This run uses the ASAP7 PDK with modified .lib files. The gates' delay, capacitance and power values were changed, so the results differ from those of the original ASAP7. The other PDK files (.lef, .gds, wire RC) are unchanged.

**config.mk**
```make
export PLATFORM = asap7
export DESIGN_NAME = param_instr_memory_flat
export DESIGN_NICKNAME = d
export VERILOG_FILES = /design/src/rtl/imem_pkg.sv /design/src/rtl/param_instr_memory_if.sv /design/src/rtl/imem_clear_fsm.sv /design/src/rtl/param_instr_memory.sv /design/src/flat_wrapper.sv
export SDC_FILE = /design/constraint.sdc
export NUM_CORES = 1
export LEC_CHECK = 0
export ABC_AREA = 1
export BC_NLDM_LIB_FILES = /design/modified/asap7sc7p5t_AO_RVT_FF_nldm_211120.lib /design/modified/asap7sc7p5t_INVBUF_RVT_FF_nldm_220122.lib /design/modified/asap7sc7p5t_OA_RVT_FF_nldm_211120.lib /design/modified/asap7sc7p5t_SIMPLE_RVT_FF_nldm_211120.lib /design/modified/asap7sc7p5t_SEQ_RVT_FF_nldm_220123.lib
export BUFFER_PORTS_ARGS = -buffer_cell BUFx2_ASAP7_75t_R
export CORE_UTILIZATION = 38
export CORNER = BC
export CTS_CLUSTER_SIZE = 8
export DETAILED_ROUTE_END_ITERATION = 8
export PLACE_DENSITY = 0.6
export SETUP_SLACK_MARGIN = 50.0
export SYNTH_ARGS = -nofsm -noshare
export SYNTH_HDL_FRONTEND = slang
export SYNTH_SLANG_ARGS = --single-unit
```
**constraint.sdc**
```tcl
# times in ps, capacitances in fF
create_clock -name clk -period 870 [get_ports clk]
set_input_delay 0 -clock clk [delete_from_list [all_inputs] [get_ports clk]]
set_output_delay 0 -clock clk [all_outputs]
set_load 2 [all_outputs]
```
**src/rtl/imem_pkg.sv**
```systemverilog
// Shared definitions for the parametrised instruction/data word memory.
//   imem_state_t : clear/ready state of the memory controller
//   addr_w_f     : address width derived from the word count
//   be_w_f       : byte-enable width derived from the word width
//   be_merge     : overlay write data onto a stored word under byte enables
package imem_pkg;

  typedef enum logic {
    CLEAR = 1'b0,
    READY = 1'b1
  } imem_state_t;

  // be_merge works on the widest supported word; callers zero-extend their
  // operands and truncate the result back to their own width.
  localparam int MAX_DATA_W = 256;
  localparam int MAX_BE_W   = MAX_DATA_W / 8;

  typedef logic [MAX_DATA_W-1:0] word_max_t;
  typedef logic [MAX_BE_W-1:0]   be_max_t;

  // A single word still needs a one-bit address.
  function automatic int addr_w_f(input int depth);
    return (depth > 1) ? $clog2(depth) : 1;
  endfunction

  function automatic int be_w_f(input int data_w);
    return data_w / 8;
  endfunction

  function automatic word_max_t be_merge(input word_max_t old_word,
                                         input word_max_t new_word,
                                         input be_max_t   be);
    word_max_t result;
    result = old_word;
    for (int i = 0; i < MAX_BE_W; i++) begin
      if (be[i]) begin
        result[i*8 +: 8] = new_word[i*8 +: 8];
      end
    end
    return result;
  endfunction

endpackage

```
**src/rtl/param_instr_memory_if.sv**
```systemverilog
// Bus bundle between the fetch stage / program loader and the word memory.
//   master : drives read and write requests, receives data, flags and busy
//   slave  : the memory side
interface param_instr_memory_if import imem_pkg::*; #(
  parameter int DATA_W = 32,
  parameter int DEPTH  = 32
);
  localparam int ADDR_W = addr_w_f(DEPTH);
  localparam int BE_W   = be_w_f(DATA_W);

  logic              rd_en;
  logic [ADDR_W-1:0] rd_addr;
  logic [DATA_W-1:0] rd_data;
  logic              rd_valid;
  logic              rd_err;
  logic              wr_en;
  logic [ADDR_W-1:0] wr_addr;
  logic [DATA_W-1:0] wr_data;
  logic [BE_W-1:0]   wr_be;
  logic              wr_err;
  logic              busy;

  modport master (
    output rd_en, rd_addr, wr_en, wr_addr, wr_data, wr_be,
    input  rd_data, rd_valid, rd_err, wr_err, busy
  );

  modport slave (
    input  rd_en, rd_addr, wr_en, wr_addr, wr_data, wr_be,
    output rd_data, rd_valid, rd_err, wr_err, busy
  );

endinterface

```
**src/rtl/imem_clear_fsm.sv**
```systemverilog
// Post-reset clear sequencer: walks every word address once, requesting a
// zero write per cycle, then settles in READY until the next reset.
//   clk, rst  : clock, asynchronous active-high reset
//   busy      : clear sequence in progress
//   clr_we    : request to write zero this cycle
//   clr_addr  : word address to clear this cycle
module imem_clear_fsm import imem_pkg::*; #(
  parameter int DEPTH  = 32,
  parameter int ADDR_W = addr_w_f(DEPTH)
) (
  input  logic              clk,
  input  logic              rst,
  output logic              busy,
  output logic              clr_we,
  output logic [ADDR_W-1:0] clr_addr
);

  localparam logic [ADDR_W-1:0] LAST_ADDR = ADDR_W'(DEPTH - 1);

  imem_state_t       state_reg, state_next;
  logic [ADDR_W-1:0] clr_ptr_reg, clr_ptr_next;

  always_ff @(posedge clk or posedge rst) begin
    if (rst) begin
      state_reg   <= CLEAR;
      clr_ptr_reg <= '0;
    end else begin
      state_reg   <= state_next;
      clr_ptr_reg <= clr_ptr_next;
    end
  end

  always_comb begin
    state_next   = state_reg;
    clr_ptr_next = clr_ptr_reg;
    clr_we       = 1'b0;
    case (state_reg)
      CLEAR: begin
        clr_we = 1'b1;
        if (clr_ptr_reg == LAST_ADDR) begin
          state_next   = READY;
          clr_ptr_next = '0;
        end else begin
          clr_ptr_next = clr_ptr_reg + 1'b1;
        end
      end
      READY: begin
        state_next = READY;
      end
      default: begin
        state_next = CLEAR;
      end
    endcase
  end

  assign busy     = (state_reg == CLEAR);
  assign clr_addr = clr_ptr_reg;

endmodule

```
**src/rtl/param_instr_memory.sv**
```systemverilog
// Parametrised word memory: one registered read port for fetch, one
// byte-enabled write port for program loading, out-of-range error pulses,
// and a hardware zero-fill after every reset.
//   clk, rst : clock, asynchronous active-high reset
//   bus      : read/write request bundle, read data, valid/err flags, busy
module param_instr_memory import imem_pkg::*; #(
  parameter int DATA_W = 32,
  parameter int DEPTH  = 32
) (
  input  logic                 clk,
  input  logic                 rst,
  param_instr_memory_if.slave  bus
);

  localparam int ADDR_W = addr_w_f(DEPTH);
  localparam int BE_W   = be_w_f(DATA_W);

  // When DEPTH fills the address space no address can be out of range,
  // so the comparisons fold to constant 0.
  localparam bit                POW2      = (DEPTH == (1 << ADDR_W));
  localparam logic [ADDR_W:0]   DEPTH_EXT = (ADDR_W + 1)'(DEPTH);

  logic [DATA_W-1:0] mem [DEPTH];

  logic              busy;
  logic              clr_we;
  logic [ADDR_W-1:0] clr_addr;

  imem_clear_fsm #(
    .DEPTH  (DEPTH),
    .ADDR_W (ADDR_W)
  ) u_clear_fsm (
    .clk      (clk),
    .rst      (rst),
    .busy     (busy),
    .clr_we   (clr_we),
    .clr_addr (clr_addr)
  );

  logic              rd_oob;
  logic              wr_oob;
  logic              wr_ok;
  logic [BE_W-1:0]   hit_be;
  logic              mem_we;
  logic [ADDR_W-1:0] mem_waddr;
  logic [DATA_W-1:0] mem_wdata;
  logic [BE_W-1:0]   mem_be;

  always_comb begin
    rd_oob = !POW2 && ({1'b0, bus.rd_addr} >= DEPTH_EXT);
    wr_oob = !POW2 && ({1'b0, bus.wr_addr} >= DEPTH_EXT);
    wr_ok  = bus.wr_en && !wr_oob;
    // Lanes the concurrent write overlays onto the read word (write-first).
    hit_be = (wr_ok && (bus.wr_addr == bus.rd_addr)) ? bus.wr_be : '0;

    // The clear sequencer owns the write port while busy.
    if (busy) begin
      mem_we    = clr_we;
      mem_waddr = clr_addr;
      mem_wdata = '0;
      mem_be    = '1;
    end else begin
      mem_we    = wr_ok;
      mem_waddr = bus.wr_addr;
      mem_wdata = bus.wr_data;
      mem_be    = bus.wr_be;
    end
  end

  always_ff @(posedge clk) begin
    if (mem_we) begin
      for (int i = 0; i < BE_W; i++) begin
        if (mem_be[i]) begin
          mem[mem_waddr][i*8 +: 8] <= mem_wdata[i*8 +: 8];
        end
      end
    end
  end

  logic [DATA_W-1:0] rd_data_reg;
  logic              rd_valid_reg;
  logic              rd_err_reg;
  logic              wr_err_reg;

  always_ff @(posedge clk or posedge rst) begin
    if (rst) begin
      rd_data_reg  <= '0;
      rd_valid_reg <= 1'b0;
      rd_err_reg   <= 1'b0;
      wr_err_reg   <= 1'b0;
    end else if (busy) begin
      rd_data_reg  <= '0;
      rd_valid_reg <= 1'b0;
      rd_err_reg   <= 1'b0;
      wr_err_reg   <= 1'b0;
    end else begin
      rd_valid_reg <= bus.rd_en && !rd_oob;
      rd_err_reg   <= bus.rd_en && rd_oob;
      wr_err_reg   <= bus.wr_en && wr_oob;
      if (bus.rd_en) begin
        if (rd_oob) begin
          rd_data_reg <= '0;
        end else begin
          rd_data_reg <= DATA_W'(be_merge(word_max_t'(mem[bus.rd_addr]),
                                          word_max_t'(bus.wr_data),
                                          be_max_t'(hit_be)));
        end
      end
    end
  end

  assign bus.rd_data  = rd_data_reg;
  assign bus.rd_valid = rd_valid_reg;
  assign bus.rd_err   = rd_err_reg;
  assign bus.wr_err   = wr_err_reg;
  assign bus.busy     = busy;

endmodule

```
**src/flat_wrapper.sv**
```systemverilog
// flat-port wrapper written by rule: the top's interface ports become plain ports
module param_instr_memory_flat import imem_pkg::*;
#(
  parameter int DATA_W = 32,
  parameter int DEPTH  = 32
)
  (clk, rst, bus_rd_en, bus_rd_addr, bus_wr_en, bus_wr_addr, bus_wr_data, bus_wr_be, bus_rd_data, bus_rd_valid, bus_rd_err, bus_wr_err, bus_busy);
  param_instr_memory_if #(.DATA_W(DATA_W), .DEPTH(DEPTH)) bus_i ();
  input  logic clk;
  input  logic rst;
  input wire logic [$bits(bus_i.rd_en)-1:0] bus_rd_en;
  input wire logic [$bits(bus_i.rd_addr)-1:0] bus_rd_addr;
  input wire logic [$bits(bus_i.wr_en)-1:0] bus_wr_en;
  input wire logic [$bits(bus_i.wr_addr)-1:0] bus_wr_addr;
  input wire logic [$bits(bus_i.wr_data)-1:0] bus_wr_data;
  input wire logic [$bits(bus_i.wr_be)-1:0] bus_wr_be;
  output wire logic [$bits(bus_i.rd_data)-1:0] bus_rd_data;
  output wire logic [$bits(bus_i.rd_valid)-1:0] bus_rd_valid;
  output wire logic [$bits(bus_i.rd_err)-1:0] bus_rd_err;
  output wire logic [$bits(bus_i.wr_err)-1:0] bus_wr_err;
  output wire logic [$bits(bus_i.busy)-1:0] bus_busy;
  assign bus_i.rd_en = bus_rd_en;
  assign bus_i.rd_addr = bus_rd_addr;
  assign bus_i.wr_en = bus_wr_en;
  assign bus_i.wr_addr = bus_wr_addr;
  assign bus_i.wr_data = bus_wr_data;
  assign bus_i.wr_be = bus_wr_be;
  assign bus_rd_data = bus_i.rd_data;
  assign bus_rd_valid = bus_i.rd_valid;
  assign bus_rd_err = bus_i.rd_err;
  assign bus_wr_err = bus_i.wr_err;
  assign bus_busy = bus_i.busy;
  param_instr_memory #(.DATA_W(DATA_W), .DEPTH(DEPTH)) u_core (.clk(clk), .rst(rst), .bus(bus_i));
endmodule
```
**asap7_excerpts/config.mk**
```make
# Some lines of asap7/config.mk
# A value set with ?= is a default, which the design's own settings replace.
export DONT_USE_CELLS          = *x1p*_ASAP7* *xp*_ASAP7*
export DONT_USE_CELLS          += SDF* ICG*
export MIN_ROUTING_LAYER       ?= M2
export MIN_CLK_ROUTING_LAYER   ?= M4
export MAX_ROUTING_LAYER       ?= M7
```
**asap7_excerpts/tech.lef**
```lef
# Some lines of asap7/lef/asap7_tech_1x_201209.lef
LAYER M2
  TYPE ROUTING ;
  DIRECTION HORIZONTAL ;
  WIDTH 0.018 ;
  PITCH 0.045 0.036 ;
END M2
LAYER M3
  TYPE ROUTING ;
  DIRECTION VERTICAL ;
  PITCH 0.036 ;
  WIDTH 0.018 ;
END M3
LAYER M4
  TYPE ROUTING ;
  DIRECTION HORIZONTAL ;
  PITCH 0.048 ;
  WIDTH 0.024 ;
END M4
LAYER M5
  TYPE ROUTING ;
  DIRECTION VERTICAL ;
  PITCH 0.048 ;
  WIDTH 0.024 ;
END M5
LAYER M6
  TYPE ROUTING ;
  DIRECTION HORIZONTAL ;
  PITCH 0.064 ;
  WIDTH 0.032 ;
END M6
LAYER M7
  TYPE ROUTING ;
  DIRECTION VERTICAL ;
  PITCH 0.064 ;
  WIDTH 0.032 ;
  TYPE ROUTING ;
  DIRECTION VERTICAL ;
END M7
# Some lines of asap7/lef/asap7sc7p5t_28_R_1x_220121a.lef
SITE asap7sc7p5t
  CLASS CORE ;
  SIZE 0.054 BY 0.270 ;
END asap7sc7p5t
```
**asap7_excerpts/setRC.tcl**
```tcl
# Some lines of asap7/setRC.tcl
# kohm/um and fF/um, for estimates until the routed wires are extracted.
set_layer_rc -layer M2 -resistance 4.62311E-02 -capacitance 1.84542E-01
set_layer_rc -layer M3 -resistance 3.63251E-02 -capacitance 1.53955E-01
set_layer_rc -layer M4 -resistance 2.03083E-02 -capacitance 1.89434E-01
set_layer_rc -layer M5 -resistance 1.93005E-02 -capacitance 1.71593E-01
set_layer_rc -layer M6 -resistance 1.18619E-02 -capacitance 1.76146E-01
set_layer_rc -layer M7 -resistance 1.25311E-02 -capacitance 1.47030E-01
set_wire_rc -signal -resistance 3.23151E-02 -capacitance 1.73323E-01
set_wire_rc -clock -resistance 5.13971E-02 -capacitance 1.44549E-01
```
**asap7_excerpts/modified/cells.lib**
```liberty
/* modified .lib (not the original values) */
/* An excerpt, not the whole library; the values are the modified ones that the flow read. It holds,
   for a selection of cell families, the type with the most total area after synthesis. Some cells
   of the worst setup path after layout are included. Delay tables are given for some arcs of that
   path, cut to the rows and columns near its slews and loads. Where several tables fit an arc's
   edges, the slowest sets its delay; tables that set no delay on this path are left out. Further
   tables are examples, with their first few index points only. All files have the units and
   conditions of the first. Everything else is left out. */
/* /design/modified/asap7sc7p5t_AO_RVT_FF_nldm_211120.lib (modified) */
library (asap7sc7p5t_AO_RVT_FF_nldm_211120) {
  delay_model : table_lookup;
  capacitive_load_unit (1,ff);
  leakage_power_unit : "1pW";
  time_unit : "1ps";
  voltage_unit : "1V";
  nom_voltage : 0.77;
  lu_table_template (delay_template_7x7_x1) {
    variable_1 : input_net_transition;
    variable_2 : total_output_net_capacitance;
  }
  power_lut_template (power_template_7x7_x1) {
    variable_1 : input_transition_time;
    variable_2 : total_output_net_capacitance;
  }
  cell (AO21x1_ASAP7_75t_R) {
    area : 0.08748;
    leakage_power () {
      value : 117.282;
    }
    pin (Y) {
      direction : output;
      function : "(A1 * A2) + (B)";
      internal_power () {
        related_pin : "B";
        when : "(!A1 * !A2)";
        rise_power (power_template_7x7_x1) {
          index_1 ("5, 10");
          index_2 ("0.72, 1.44, 2.88");
          values ( \
            "0.118335, 0.123902, 0.12873", \
            "0.112653, 0.117234, 0.122231" \
          );
        }
      }
    }
    pin (A1) {
      direction : input;
      capacitance : 0.830811;
    }
    pin (A2) {
      direction : input;
      capacitance : 0.849792;
    }
    pin (B) {
      direction : input;
      capacitance : 0.85018;
    }
  }
  cell (AOI21x1_ASAP7_75t_R) {
    area : 0.11664;
    pin (Y) {
      direction : output;
      function : "(!A1 * !B) + (!A2 * !B)";
      timing () {
        related_pin : "B";
        timing_sense : negative_unate;
        timing_type : combinational;
        when : "(A1 * !A2)";
        cell_rise (delay_template_7x7_x1) {
          index_1 ("40, 80");
          index_2 ("0.72, 1.44, 2.88");
          values ( \
            "16.1179, 19.603, 25.4059", \
            "20.9319, 25.3301, 32.9046" \
          );
        }
      }
    }
    pin (A1) {
      direction : input;
      capacitance : 1.66132;
    }
    pin (A2) {
      direction : input;
      capacitance : 1.46029;
    }
    pin (B) {
      direction : input;
      capacitance : 1.66377;
    }
  }
}
/* /design/modified/asap7sc7p5t_INVBUF_RVT_FF_nldm_220122.lib (modified) */
library (asap7sc7p5t_INVBUF_RVT_FF_nldm_211120) {
  lu_table_template (delay_template_7x7_x1) {
    variable_1 : input_net_transition;
    variable_2 : total_output_net_capacitance;
  }
  cell (BUFx2_ASAP7_75t_R) {
    area : 0.0729;
    leakage_power () {
      value : 210.488;
    }
    pin (Y) {
      direction : output;
      function : "A";
      timing () {
        related_pin : "A";
        timing_sense : positive_unate;
        timing_type : combinational;
        cell_rise (delay_template_7x7_x1) {
          index_1 ("5, 10");
          index_2 ("1.44, 2.88");
          values ( \
            "13.4747, 15.9031", \
            "15.0938, 17.516" \
          );
        }
      }
    }
    pin (A) {
      direction : input;
      capacitance : 0.779007;
    }
  }
  cell (INVx1_ASAP7_75t_R) {
    area : 0.04374;
    leakage_power () {
      value : 67.5155;
    }
    pin (Y) {
      direction : output;
      function : "!A";
      timing () {
        related_pin : "A";
        timing_sense : negative_unate;
        timing_type : combinational;
        cell_rise (delay_template_7x7_x1) {
          index_1 ("80, 160");
          index_2 ("1.44, 2.88, 5.76");
          values ( \
            "33.4722, 46.4662, 66.3373", \
            "45.5715, 62.8845, 89.9984" \
          );
        }
      }
    }
    pin (A) {
      direction : input;
      capacitance : 0.738413;
    }
  }
}
/* /design/modified/asap7sc7p5t_OA_RVT_FF_nldm_211120.lib (modified) */
library (asap7sc7p5t_OA_RVT_FF_nldm_211120) {
  lu_table_template (delay_template_7x7_x1) {
    variable_1 : input_net_transition;
    variable_2 : total_output_net_capacitance;
  }
  cell (OA21x2_ASAP7_75t_R) {
    area : 0.10206;
    leakage_power () {
      value : 227.315;
    }
    pin (Y) {
      direction : output;
      function : "(A1 * B) + (A2 * B)";
    }
    pin (A1) {
      direction : input;
      capacitance : 0.822415;
    }
    pin (A2) {
      direction : input;
      capacitance : 0.862492;
    }
    pin (B) {
      direction : input;
      capacitance : 0.846307;
    }
  }
  cell (OAI21x1_ASAP7_75t_R) {
    area : 0.11664;
    pin (Y) {
      direction : output;
      function : "(!A1 * !A2) + (!B)";
      timing () {
        related_pin : "B";
        timing_sense : negative_unate;
        timing_type : combinational;
        when : "(!A1 * A2)";
        cell_fall (delay_template_7x7_x1) {
          index_1 ("40, 80, 160");
          index_2 ("5.76, 11.52, 23.04");
          values ( \
            "41.3016, 59.7954, 95.0249", \
            "52.7492, 76.7824, 114.662", \
            "67.8278, 98.9181, 147.546" \
          );
        }
      }
    }
    pin (A1) {
      direction : input;
      capacitance : 1.64815;
    }
    pin (A2) {
      direction : input;
      capacitance : 1.43496;
    }
    pin (B) {
      direction : input;
      capacitance : 1.83392;
    }
  }
}
/* /design/modified/asap7sc7p5t_SIMPLE_RVT_FF_nldm_211120.lib (modified) */
library (asap7sc7p5t_SIMPLE_RVT_FF_nldm_250407) {
  lu_table_template (delay_template_7x7) {
    variable_1 : input_net_transition;
    variable_2 : total_output_net_capacitance;
  }
  power_lut_template (power_template_7x7) {
    variable_1 : input_transition_time;
    variable_2 : total_output_net_capacitance;
  }
  cell (AND3x1_ASAP7_75t_R) {
    area : 0.08748;
    cell_leakage_power : 157.337;
    leakage_power () {
      value : 157.337;
    }
    pin (Y) {
      direction : output;
      function : "(A * B * C)";
      timing () {
        related_pin : "A";
        timing_sense : positive_unate;
        timing_type : combinational;
        cell_rise (delay_template_7x7) {
          index_1 ("5, 10, 20");
          index_2 ("0.72, 1.44");
          values ( \
            "25.0137, 29.079", \
            "27.0078, 31.0506", \
            "30.9607, 35.0247" \
          );
        }
      }
    }
    pin (A) {
      direction : input;
      capacitance : 0.75132;
    }
    pin (B) {
      direction : input;
      capacitance : 0.704314;
    }
    pin (C) {
      direction : input;
      capacitance : 0.74223;
    }
  }
  cell (NAND2x1_ASAP7_75t_R) {
    area : 0.08748;
    cell_leakage_power : 118.297;
    leakage_power () {
      value : 118.297;
    }
    pin (Y) {
      direction : output;
      function : "(!A) + (!B)";
      timing () {
        related_pin : "B";
        timing_sense : negative_unate;
        timing_type : combinational;
        cell_rise (delay_template_7x7) {
          index_1 ("160, 320");
          index_2 ("0.72, 1.44, 2.88, 5.76, 11.52, 23.04");
          values ( \
            "38.5205, 47.7597, 62.8703, 86.459, 122.594, 177.997", \
            "56.846, 69.0742, 88.6973, 119.977, 168.05, 240.929" \
          );
        }
      }
      internal_power () {
        related_pin : "B";
        rise_power (power_template_7x7) {
          index_1 ("5, 10");
          index_2 ("0.72, 1.44, 2.88");
          values ( \
            "0.32115, 0.351121, 0.378543", \
            "0.292908, 0.318911, 0.349155" \
          );
        }
      }
    }
    pin (A) {
      direction : input;
      capacitance : 1.10056;
    }
    pin (B) {
      direction : input;
      capacitance : 1.10216;
    }
  }
  cell (NOR2x1_ASAP7_75t_R) {
    area : 0.08748;
    pin (Y) {
      direction : output;
      function : "(!A * !B)";
      timing () {
        related_pin : "B";
        timing_sense : negative_unate;
        timing_type : combinational;
        cell_fall (delay_template_7x7) {
          index_1 ("160, 320");
          index_2 ("1.44, 2.88");
          values ( \
            "39.6044, 55.0697", \
            "51.5142, 71.8999" \
          );
        }
      }
    }
    pin (A) {
      direction : input;
      capacitance : 1.43806;
    }
    pin (B) {
      direction : input;
      capacitance : 1.45753;
    }
  }
  cell (NOR2x2_ASAP7_75t_R) {
    area : 0.1458;
    cell_leakage_power : 207.351;
    leakage_power () {
      value : 207.351;
    }
    pin (Y) {
      direction : output;
      function : "(!A * !B)";
    }
    pin (A) {
      direction : input;
      capacitance : 2.78297;
    }
    pin (B) {
      direction : input;
      capacitance : 2.93909;
    }
  }
  cell (OR2x2_ASAP7_75t_R) {
    area : 0.08748;
    cell_leakage_power : 270.201;
    leakage_power () {
      value : 270.201;
    }
    pin (Y) {
      direction : output;
      function : "(A) + (B)";
    }
    pin (A) {
      direction : input;
      capacitance : 0.562637;
    }
    pin (B) {
      direction : input;
      capacitance : 0.560601;
    }
  }
  cell (OR3x1_ASAP7_75t_R) {
    area : 0.08748;
    pin (Y) {
      direction : output;
      function : "(A) + (B) + (C)";
      timing () {
        related_pin : "A";
        timing_sense : positive_unate;
        timing_type : combinational;
        cell_rise (delay_template_7x7) {
          index_1 ("40, 80");
          index_2 ("5.76, 11.52, 23.04, 46.08");
          values ( \
            "34.4549, 52.1998, 87.481, 158.01", \
            "37.7646, 55.5427, 90.9347, 161.445" \
          );
        }
      }
    }
    pin (A) {
      direction : input;
      capacitance : 0.640621;
    }
    pin (B) {
      direction : input;
      capacitance : 0.600923;
    }
    pin (C) {
      direction : input;
      capacitance : 0.633343;
    }
  }
  cell (TIEHIx1_ASAP7_75t_R) {
    area : 0.04374;
    cell_leakage_power : 1.72104;
    leakage_power () {
      value : 1.72104;
    }
    pin (H) {
      direction : output;
      function : "1";
    }
  }
  cell (XOR2x2_ASAP7_75t_R) {
    area : 0.16038;
    cell_leakage_power : 430.576;
    leakage_power () {
      value : 430.576;
    }
    pin (Y) {
      direction : output;
      function : "(A * !B) + (!A * B)";
      timing () {
        related_pin : "A";
        timing_sense : non_unate;
        timing_type : combinational;
        cell_rise (delay_template_7x7) {
          index_1 ("5, 10, 20");
          index_2 ("1.44, 2.88");
          values ( \
            "42.0129, 46.7149", \
            "44.6816, 49.3911", \
            "49.3229, 54.0363" \
          );
        }
      }
    }
    pin (A) {
      direction : input;
      capacitance : 1.17507;
    }
    pin (B) {
      direction : input;
      capacitance : 1.27645;
    }
  }
}
/* /design/modified/asap7sc7p5t_SEQ_RVT_FF_nldm_220123.lib (modified) */
library (asap7sc7p5t_SEQ_RVT_FF_nldm_220123) {
  lu_table_template (delay_template_7x7) {
    variable_1 : input_net_transition;
    variable_2 : total_output_net_capacitance;
  }
  power_lut_template (passive_power_template_7x1) {
    variable_1 : input_transition_time;
  }
  cell (DFFASRHQNx1_ASAP7_75t_R) {
    area : 0.37908;
    pin (QN) {
      direction : output;
      function : "IQN";
      timing () {
        related_pin : "CLK";
        timing_sense : non_unate;
        timing_type : rising_edge;
        cell_rise (delay_template_7x7) {
          index_1 ("10, 20");
          index_2 ("11.52, 23.04");
          values ( \
            "101.393, 143.476", \
            "105.098, 147.182" \
          );
        }
      }
    }
    pin (CLK) {
      direction : input;
      capacitance : 0.633972;
    }
    pin (D) {
      direction : input;
      capacitance : 0.785521;
    }
    pin (RESETN) {
      direction : input;
      capacitance : 1.01167;
    }
    pin (SETN) {
      direction : input;
      capacitance : 1.46722;
    }
    ff (IQN,IQNN) {
      clear : "!SETN";
      clocked_on : "CLK";
      next_state : "!D";
      preset : "!RESETN";
    }
  }
  cell (DFFHQNx1_ASAP7_75t_R) {
    area : 0.2916;
    leakage_power () {
      value : 360.168;
    }
    pin (QN) {
      direction : output;
      function : "IQN";
    }
    pin (CLK) {
      direction : input;
      capacitance : 0.657733;
      internal_power () {
        when : "(!D * !QN)";
        fall_power (passive_power_template_7x1) {
          index_1 ("5, 10");
          values ( \
            "1.00731, 0.999183" \
          );
        }
      }
    }
    pin (D) {
      direction : input;
      capacitance : 0.782901;
    }
    ff (IQN,IQNN) {
      clocked_on : "CLK";
      next_state : "!D";
    }
  }
}
```
(results with the modified .lib)
* After elaboration in Yosys (flattened, before gate mapping)
Memories as Yosys holds them, arrays and structs flattened.
Index checks and enable logic that the tools add are counted.
** Cells by class
- $add $sub $neg :: 1
- Equal/unequal tests :: 3
- Multiplexer cells :: 27
- Bitwise gates (word level) :: 1
- Reduce and logical (&&, ||, !) cells :: 1
** Operator list (number)
- 32-bit 2-to-1 mux :: 3
- 8-bit 2-to-1 mux :: 4
- 1-bit 2-to-1 mux :: 15
- 5-bit 2-to-1 mux :: 2
- 4-bit 2-to-1 mux :: 2
- 5-bit by 1-bit adder with 5-bit output, second input constant :: 1
- 5-bit equality test :: 1
- 5-bit equality test, second input constant :: 1
- 2-bit != test, second input constant :: 1
- 1-bit case mux with 2 select lines :: 1
- 1-bit logical AND :: 1
- 1-bit NOT :: 1
** Word-level totals
- Bits in registers :: 39
- Memory bits (writable) :: 1024
- Bits of input ports :: 50
- Output and inout bits :: 36
- Word-level logic and storage cells :: 38
- Memories kept :: 1
** Memories
- u_core.mem :: depth 32, width 32, rd ports 1, clocked after Yosys merged registers in 0, wr ports 1, RTL line param_instr_memory.sv:23 : logic [DATA_W-1:0] mem [DEPTH];

* Depth between registers and ports, before layout
- Depth in word-level cells :: 6
- Depth in mapped cells :: 11
- Depth with buffers taken out :: 10

* Cells and area by module
A second synthesis with hierarchy kept.
** Unflattened totals
- Cell total of the unflattened synthesis :: 6554
- Area, all modules :: 796.607 um2
** Modules (own cells, without submodules)
- param_instr_memory :: instances 1, cells an instance 6517, area each 791.402 um2, sequential area each 311.108 um2
- imem_clear_fsm :: instances 1, cells an instance 37, area each 5.205 um2, sequential area each 2.274 um2

* Least setup slack after synthesis
No wires, ideal clock.
- Kind :: reg2reg
- From :: reg u_core.u_clear_fsm.state_reg
- To :: mem u_core.mem[4][16]
- Setup time :: 16.7 ps
- Data arrival time :: 410.0 ps
- Required time :: 853.3 ps
- Setup slack :: 443.3 ps
- Stages on the path, launching flop included :: 11
- Buffers on the path :: 0
- Clock period less this slack :: 426.7 ps
- Cells stage by stage :: DFFASRHQNx1 INVx4 NAND2x1 OAI21x1 NOR2x2 NAND2x2 NOR2x2 NAND2x2 INVx3 NAND2x1 NAND2x1
** On the way
- Word-level cells in the longest chain between the ends :: 4
- Elaborated cells on any way between the ends :: 7
- Those cells by class :: 7 x mux
** Ends and longest elaborated chain
- start: declaration :: RTL line imem_clear_fsm.sv:20 : imem_state_t state_reg, state_next;
- start signal: assignment :: RTL line imem_clear_fsm.sv:28 : state_reg <= state_next;
- 4-bit 2-to-1 mux :: RTL line param_instr_memory.sv:57 : if (busy) begin
- 1-bit 2-to-1 mux :: RTL line param_instr_memory.sv:73 : if (mem_be[i]) begin
- 1-bit 2-to-1 mux :: RTL line param_instr_memory.sv:71 : if (mem_we) begin
- 1-bit 2-to-1 mux (implied by the code) :: RTL line param_instr_memory.sv:74 : mem[mem_waddr][i*8 +: 8] <= mem_wdata[i*8 +: 8];
- end: declaration :: RTL line param_instr_memory.sv:23
Several ways; a longest one is shown, not always the timed one.

* Worst setup path in the final report
- From :: reg u_core.u_clear_fsm.state_reg
- To :: mem u_core.mem[27][1]
Same word-level chain as after synthesis.

* Use of the excerpt's cells after synthesis
** Instances and area
- DFFHQNx1 :: number 1024, area of all instances 298.598 um2
- NAND2x1 :: number 2259, area of all instances 197.617 um2
- AO21x1 :: number 1361, area of all instances 119.060 um2
- AOI21x1 :: number 652, area of all instances 76.049 um2
- BUFx2 :: number 617, area of all instances 44.979 um2
- INVx1 :: number 586, area of all instances 25.632 um2
- OA21x2 :: number 199, area of all instances 20.310 um2
- DFFASRHQNx1 :: number 39, area of all instances 14.784 um2
- OR2x2 :: number 155, area of all instances 13.559 um2
- OAI21x1 :: number 84, area of all instances 9.798 um2
- AND3x1 :: number 85, area of all instances 7.436 um2
- NOR2x2 :: number 13, area of all instances 1.895 um2
- OR3x1 :: number 10, area of all instances 0.875 um2
- XOR2x2 :: number 5, area of all instances 0.802 um2
- NOR2x1 :: number 6, area of all instances 0.525 um2
- TIEHIx1 :: number 1, area of all instances 0.044 um2
- other types (15) :: number 288, area of all instances 35.692 um2
- total :: number 7384, area of all instances 867.656 um2

* Slew, load and delay along the final worst setup path
With extracted wires. A load is pins plus wire; the timer also models wire resistance, so a delay can differ from the table's value at that load.
** Launch
- Kind :: reg2reg
- Launch clock arrival :: 106.3 ps
** Arcs
- DFFASRHQNx1 :: arc CLK -> QN, edges rise -> rise, wire delay to the input 0.0 ps, input slew 10.1 ps, output load 19.13 fF, cell delay 128.3 ps
- INVx4 :: arc A -> Y, edges rise -> fall, wire delay to the input 1.4 ps, input slew 171.8 ps, output load 49.66 fF, cell delay 108.8 ps
- NAND2x1 :: arc B -> Y, edges fall -> rise, wire delay to the input 7.1 ps, input slew 175.6 ps, output load 2.06 fF, cell delay 56.5 ps
- OAI21x1 :: arc B -> Y, edges rise -> fall, wire delay to the input 0.2 ps, input slew 64.8 ps, output load 6.15 fF, cell delay 49.7 ps
- INVx1 :: arc A -> Y, edges fall -> rise, wire delay to the input 0.5 ps, input slew 84.2 ps, output load 2.55 fF, cell delay 44.2 ps
- OR3x1 :: arc A -> Y, edges rise -> rise, wire delay to the input 0.3 ps, input slew 55.1 ps, output load 12.37 fF, cell delay 55.6 ps
- NOR2x2 :: arc B -> Y, edges rise -> fall, wire delay to the input 0.7 ps, input slew 92.4 ps, output load 29.16 fF, cell delay 98.8 ps
- NAND2x1 :: arc B -> Y, edges fall -> rise, wire delay to the input 3.4 ps, input slew 161.0 ps, output load 14.47 fF, cell delay 135.7 ps
- NOR2x1 :: arc B -> Y, edges rise -> fall, wire delay to the input 3.0 ps, input slew 181.9 ps, output load 1.93 fF, cell delay 46.6 ps
- AOI21x1 :: arc B -> Y, edges fall -> rise, wire delay to the input 0.2 ps, input slew 62.8 ps, output load 0.85 fF, cell delay 19.6 ps
** At the end point
- Data arrival time :: 866.9 ps
- Required time :: 955.1 ps
- Setup slack :: 88.3 ps

(results with the modified .lib)
==> flow_summary.toml <==
[timing]
fin_crit_sh_pct = 89.85
setup_viol_count_final = 0
maxSlewHeadroom_pct = -11.43
clock_skew_ps = 15.92
hold_viol_final = 0
fmax_ghz = 1.279
min_period_ps = 781.7
tns_ps = 0
slew_viol_final = 76
worst_pin_slew_ps = 356.6
rsz0062_at_grt = "no"

[floorplanning]
start_util_pct = 38.25
die_w_um = 49.78
row_count = 176
fp.dieH_um = 49.78
die_area_sq_mm = 0.002478
core_sq_mm = 0.002268
io_pins = 86

[global_route]
grt-ovfl-total = 0
grt_pass1_vias = 55944
grt_usage_pct = 11.06
grt_max_degree = 95
grt_pass1_wl_um = 34080

[yosys]
ys_seq_elements = 1063
synth_top_area_share_pct = 34.41
yosysSeqAreaShare_pct = 36.12
synthTopCellsByArea = "DFFHQNx1, NAND2x1, AO21x1"
synth_area_sq_um = 867.7
synth_cell_types = 31
synth.most_common_cell = "NAND2x1"
synthArstFlopShare_pct = 3.669
syn-mean-instance-area_sq_um = 0.1175
yosysTopAreaCell = "DFFHQNx1"
synthFlopType = "DFFHQNx1"
yosys_warnings = 1
synth_common_cells = "NAND2x1, AO21x1, DFFHQNx1"
syn_inst = 7384

[cts]
cts_root_buf = "BUFx16f"
clock_sinks = 1063
postCtsSetupRepairBufs = 0
cts_tree = "built"
cts_inserted_buffers = 150
cts-htree-levels = 4
insertion_delay_ps = 106
clkTransAtPathRegs_ps = 10
max-clock-path-buffers = 3

[critical_path]
timing.rr.start = "u_core.u_clear_fsm.state_reg$_DFF_PP0_"
cpMostUsedCell = "NAND2x1"
reg2reg_depth = 9
startpoint = "u_core.u_clear_fsm.state_reg$_DFF_PP0_"
cp.depth = 9
arrival_ps = 867
worstSetupPathType = "reg -> reg"
max_stage_delay_ps = 136
endpoint = "u_core.mem[27][1]$_DFFE_PP_"
crit_buf_inv = 2
cp.required_ps = 955
worstPathCellList = "INVx4 -> NAND2x1 -> OAI21x1 -> INVx1 -> OR3x1 -> NOR2x2 -> NAND2x1 -> NOR2x1 -> AOI21x1"
cp_slowest_cell = "NAND2x1"
cp_top_family = "simple AND/OR/NAND/NOR gates"
startpoint_type = "register"
r2r-end = "u_core.mem[27][1]$_DFFE_PP_"
cp-end-kind = "register"
regToRegSetupSlack_ps = 88
path_max_fanout = 43

[detailed_routing]
drt.antenna.violating_nets = 0
drt_iter0_drc = 1178
wl_m2_um = 9187
route.m3.wl_um = 11590
route.detailed.drc = 0
drtPass1Iterations = 5
wire_per_inst_um = 2.979
drt-total-wl_um = 23500
m4WireLength_um = 2158
vias = 62876
viasPerCell = 7.970

[pwr]
p_leak_uw = 1.215
cellPowerDensity_mw_per_mm2 = 7974
ir_worst_vdd_uv = 3479

[layout]
layout-drive-gt1-share_pct = 15.88
fill_cells = 10839
nets = 7469
post-route-util_pct = 41.73
num_antenna_cells = 0
area_delta_synth_final_pct = 9.093
largest_reg_flops = 1024

[hold_path]
hp-class = "in -> reg"
holdPathStages = 6

[outcome]
violations = "max-slew violations"
status = "finished with violations"

[placed_design]
port_buffers = 83
routabilityCongestion = 0.5721
hpwl_um = 13620

[job]
max_cap_violations = 0
-- tightest hold or removal path, stage by stage --
cell and delay [ps]:
BUFx2 11, BUFx2 14, BUFx2 19, AO21x2 53, AO21x1 27, NAND2x1 10
-- placed cells by master, fill, tap and decap left out, drive strengths merged --
master,count
AND2,56
AND3,85
AO21,1361
AOI21,652
AOI22,56
BUF,652
CKINVDC,6
DFFASRHQN,39
DFFHQN,1024
INV,638
NAND2,2303
NAND3,57
NOR2,19
OA21,199
OAI21,84
OR2,155
OR3,10
OR4,2
TIEHI,39
TIELO,2
XNOR2,4
XOR2,5
-- per-layer routing --
layer / global-route usage, % / vias up / share of wire [%]
M6: 0 / 0 / 0
M4: 2.525 / 452 / 9.2
M7: 0 / - / 0
M2: 26.36 / 35508 / 39
M1: - / 23499 / -
M3: 22.75 / 3413 / 49
M5: 2.092 / 4 / 2.4
-- what timing repair did --
item / CTS / global route
hold buffers: 312 / 0
resized for setup: 0 / 0
endpoints found under the hold margin: 764 / 0
-- worst min path at each step --
| stage | from | end | slack [ps] |
|---|---|---|---|
| after floorplan | bus_wr_data[24] | u_core.bus.rd_data[24]$_DFFE_PP0P_ | 11 |
| after global placement | bus_wr_data[0] | u_core.bus.rd_data[0]$_DFFE_PP0P_ | 29 |
| after detailed placement | bus_wr_data[6] | u_core.bus.rd_data[6]$_DFFE_PP0P_ | 30 |
| after CTS | bus_wr_data[8] | u_core.bus.rd_data[8]$_DFFE_PP0P_ | 0.07 |
| after global routing | rst | u_core.bus.rd_data[12]$_DFFE_PP0P_ | 12 |
| final | bus_wr_be[2] | u_core.mem[10][18]$_DFFE_PP_ | 22 |
-- area by class of cell --
type | count | area [sq um] | share of cell area [%]
Sequential cell | 1063 | 313.4 | 33.11
Multi-Input combinational cell | 5048 | 477.9 | 50.49
Clock inverter | 23 | 3.368 | 0.3558
Timing Repair Buffer | 494 | 39.96 | 4.222
Inverter | 621 | 28.27 | 2.987
Tie cell | 41 | 1.793 | 0.1895
Tap cell | 441 | 12.86 | 1.359
Clock buffer | 158 | 68.99 | 7.289
-- stage by stage --
step | instances | hold WS, ps | instance area [sq um] | worst slack, ps | power, uW
after floorplan | 7423 | 10.73 | 869.4 | 443.3 | 3657
after global placement | 7395 | 29.31 | 851.0 | 119.3 | 3756
after detailed placement | 7395 | 29.62 | 851.0 | 112.5 | 3760
after CTS | 7888 | 0.07297 | 946.1 | 100.4 | 7557
after global routing | 7889 | 12.17 | 946.5 | 78.43 | 7675
final | 7889 | 22.22 | 946.5 | 88.29 | 7548
-- logic make-up (layout without fill, tap and decap cells) --
| logic type | count (synthesis) | after routing | synth area share, % |
|---|---|---|---|
| AOI/OAI and AO/OA | 2352 | 2352 | 26.90 |
| xor gates and xnor gates | 9 | 9 | 0.1664 |
| buffers and inverters | 1271 | 1296 | 8.810 |
| and+or+nand+nor | 2687 | 2687 | 28.00 |
| other | 2 | 41 | 0.01008 |
| DFF | 1063 | 1063 | 36.12 |
-- report_power, final --
group	total (uW)	leakage, uW	switching, uW	internal [uW]
clock	3800	0.178	1100	2700
combinational	903	0.626	541	361
sequential	2840	0.411	68.1	2780
total	7550	1.22	1710	5840
No activity file was read; power rests on OpenSTA's default activity.
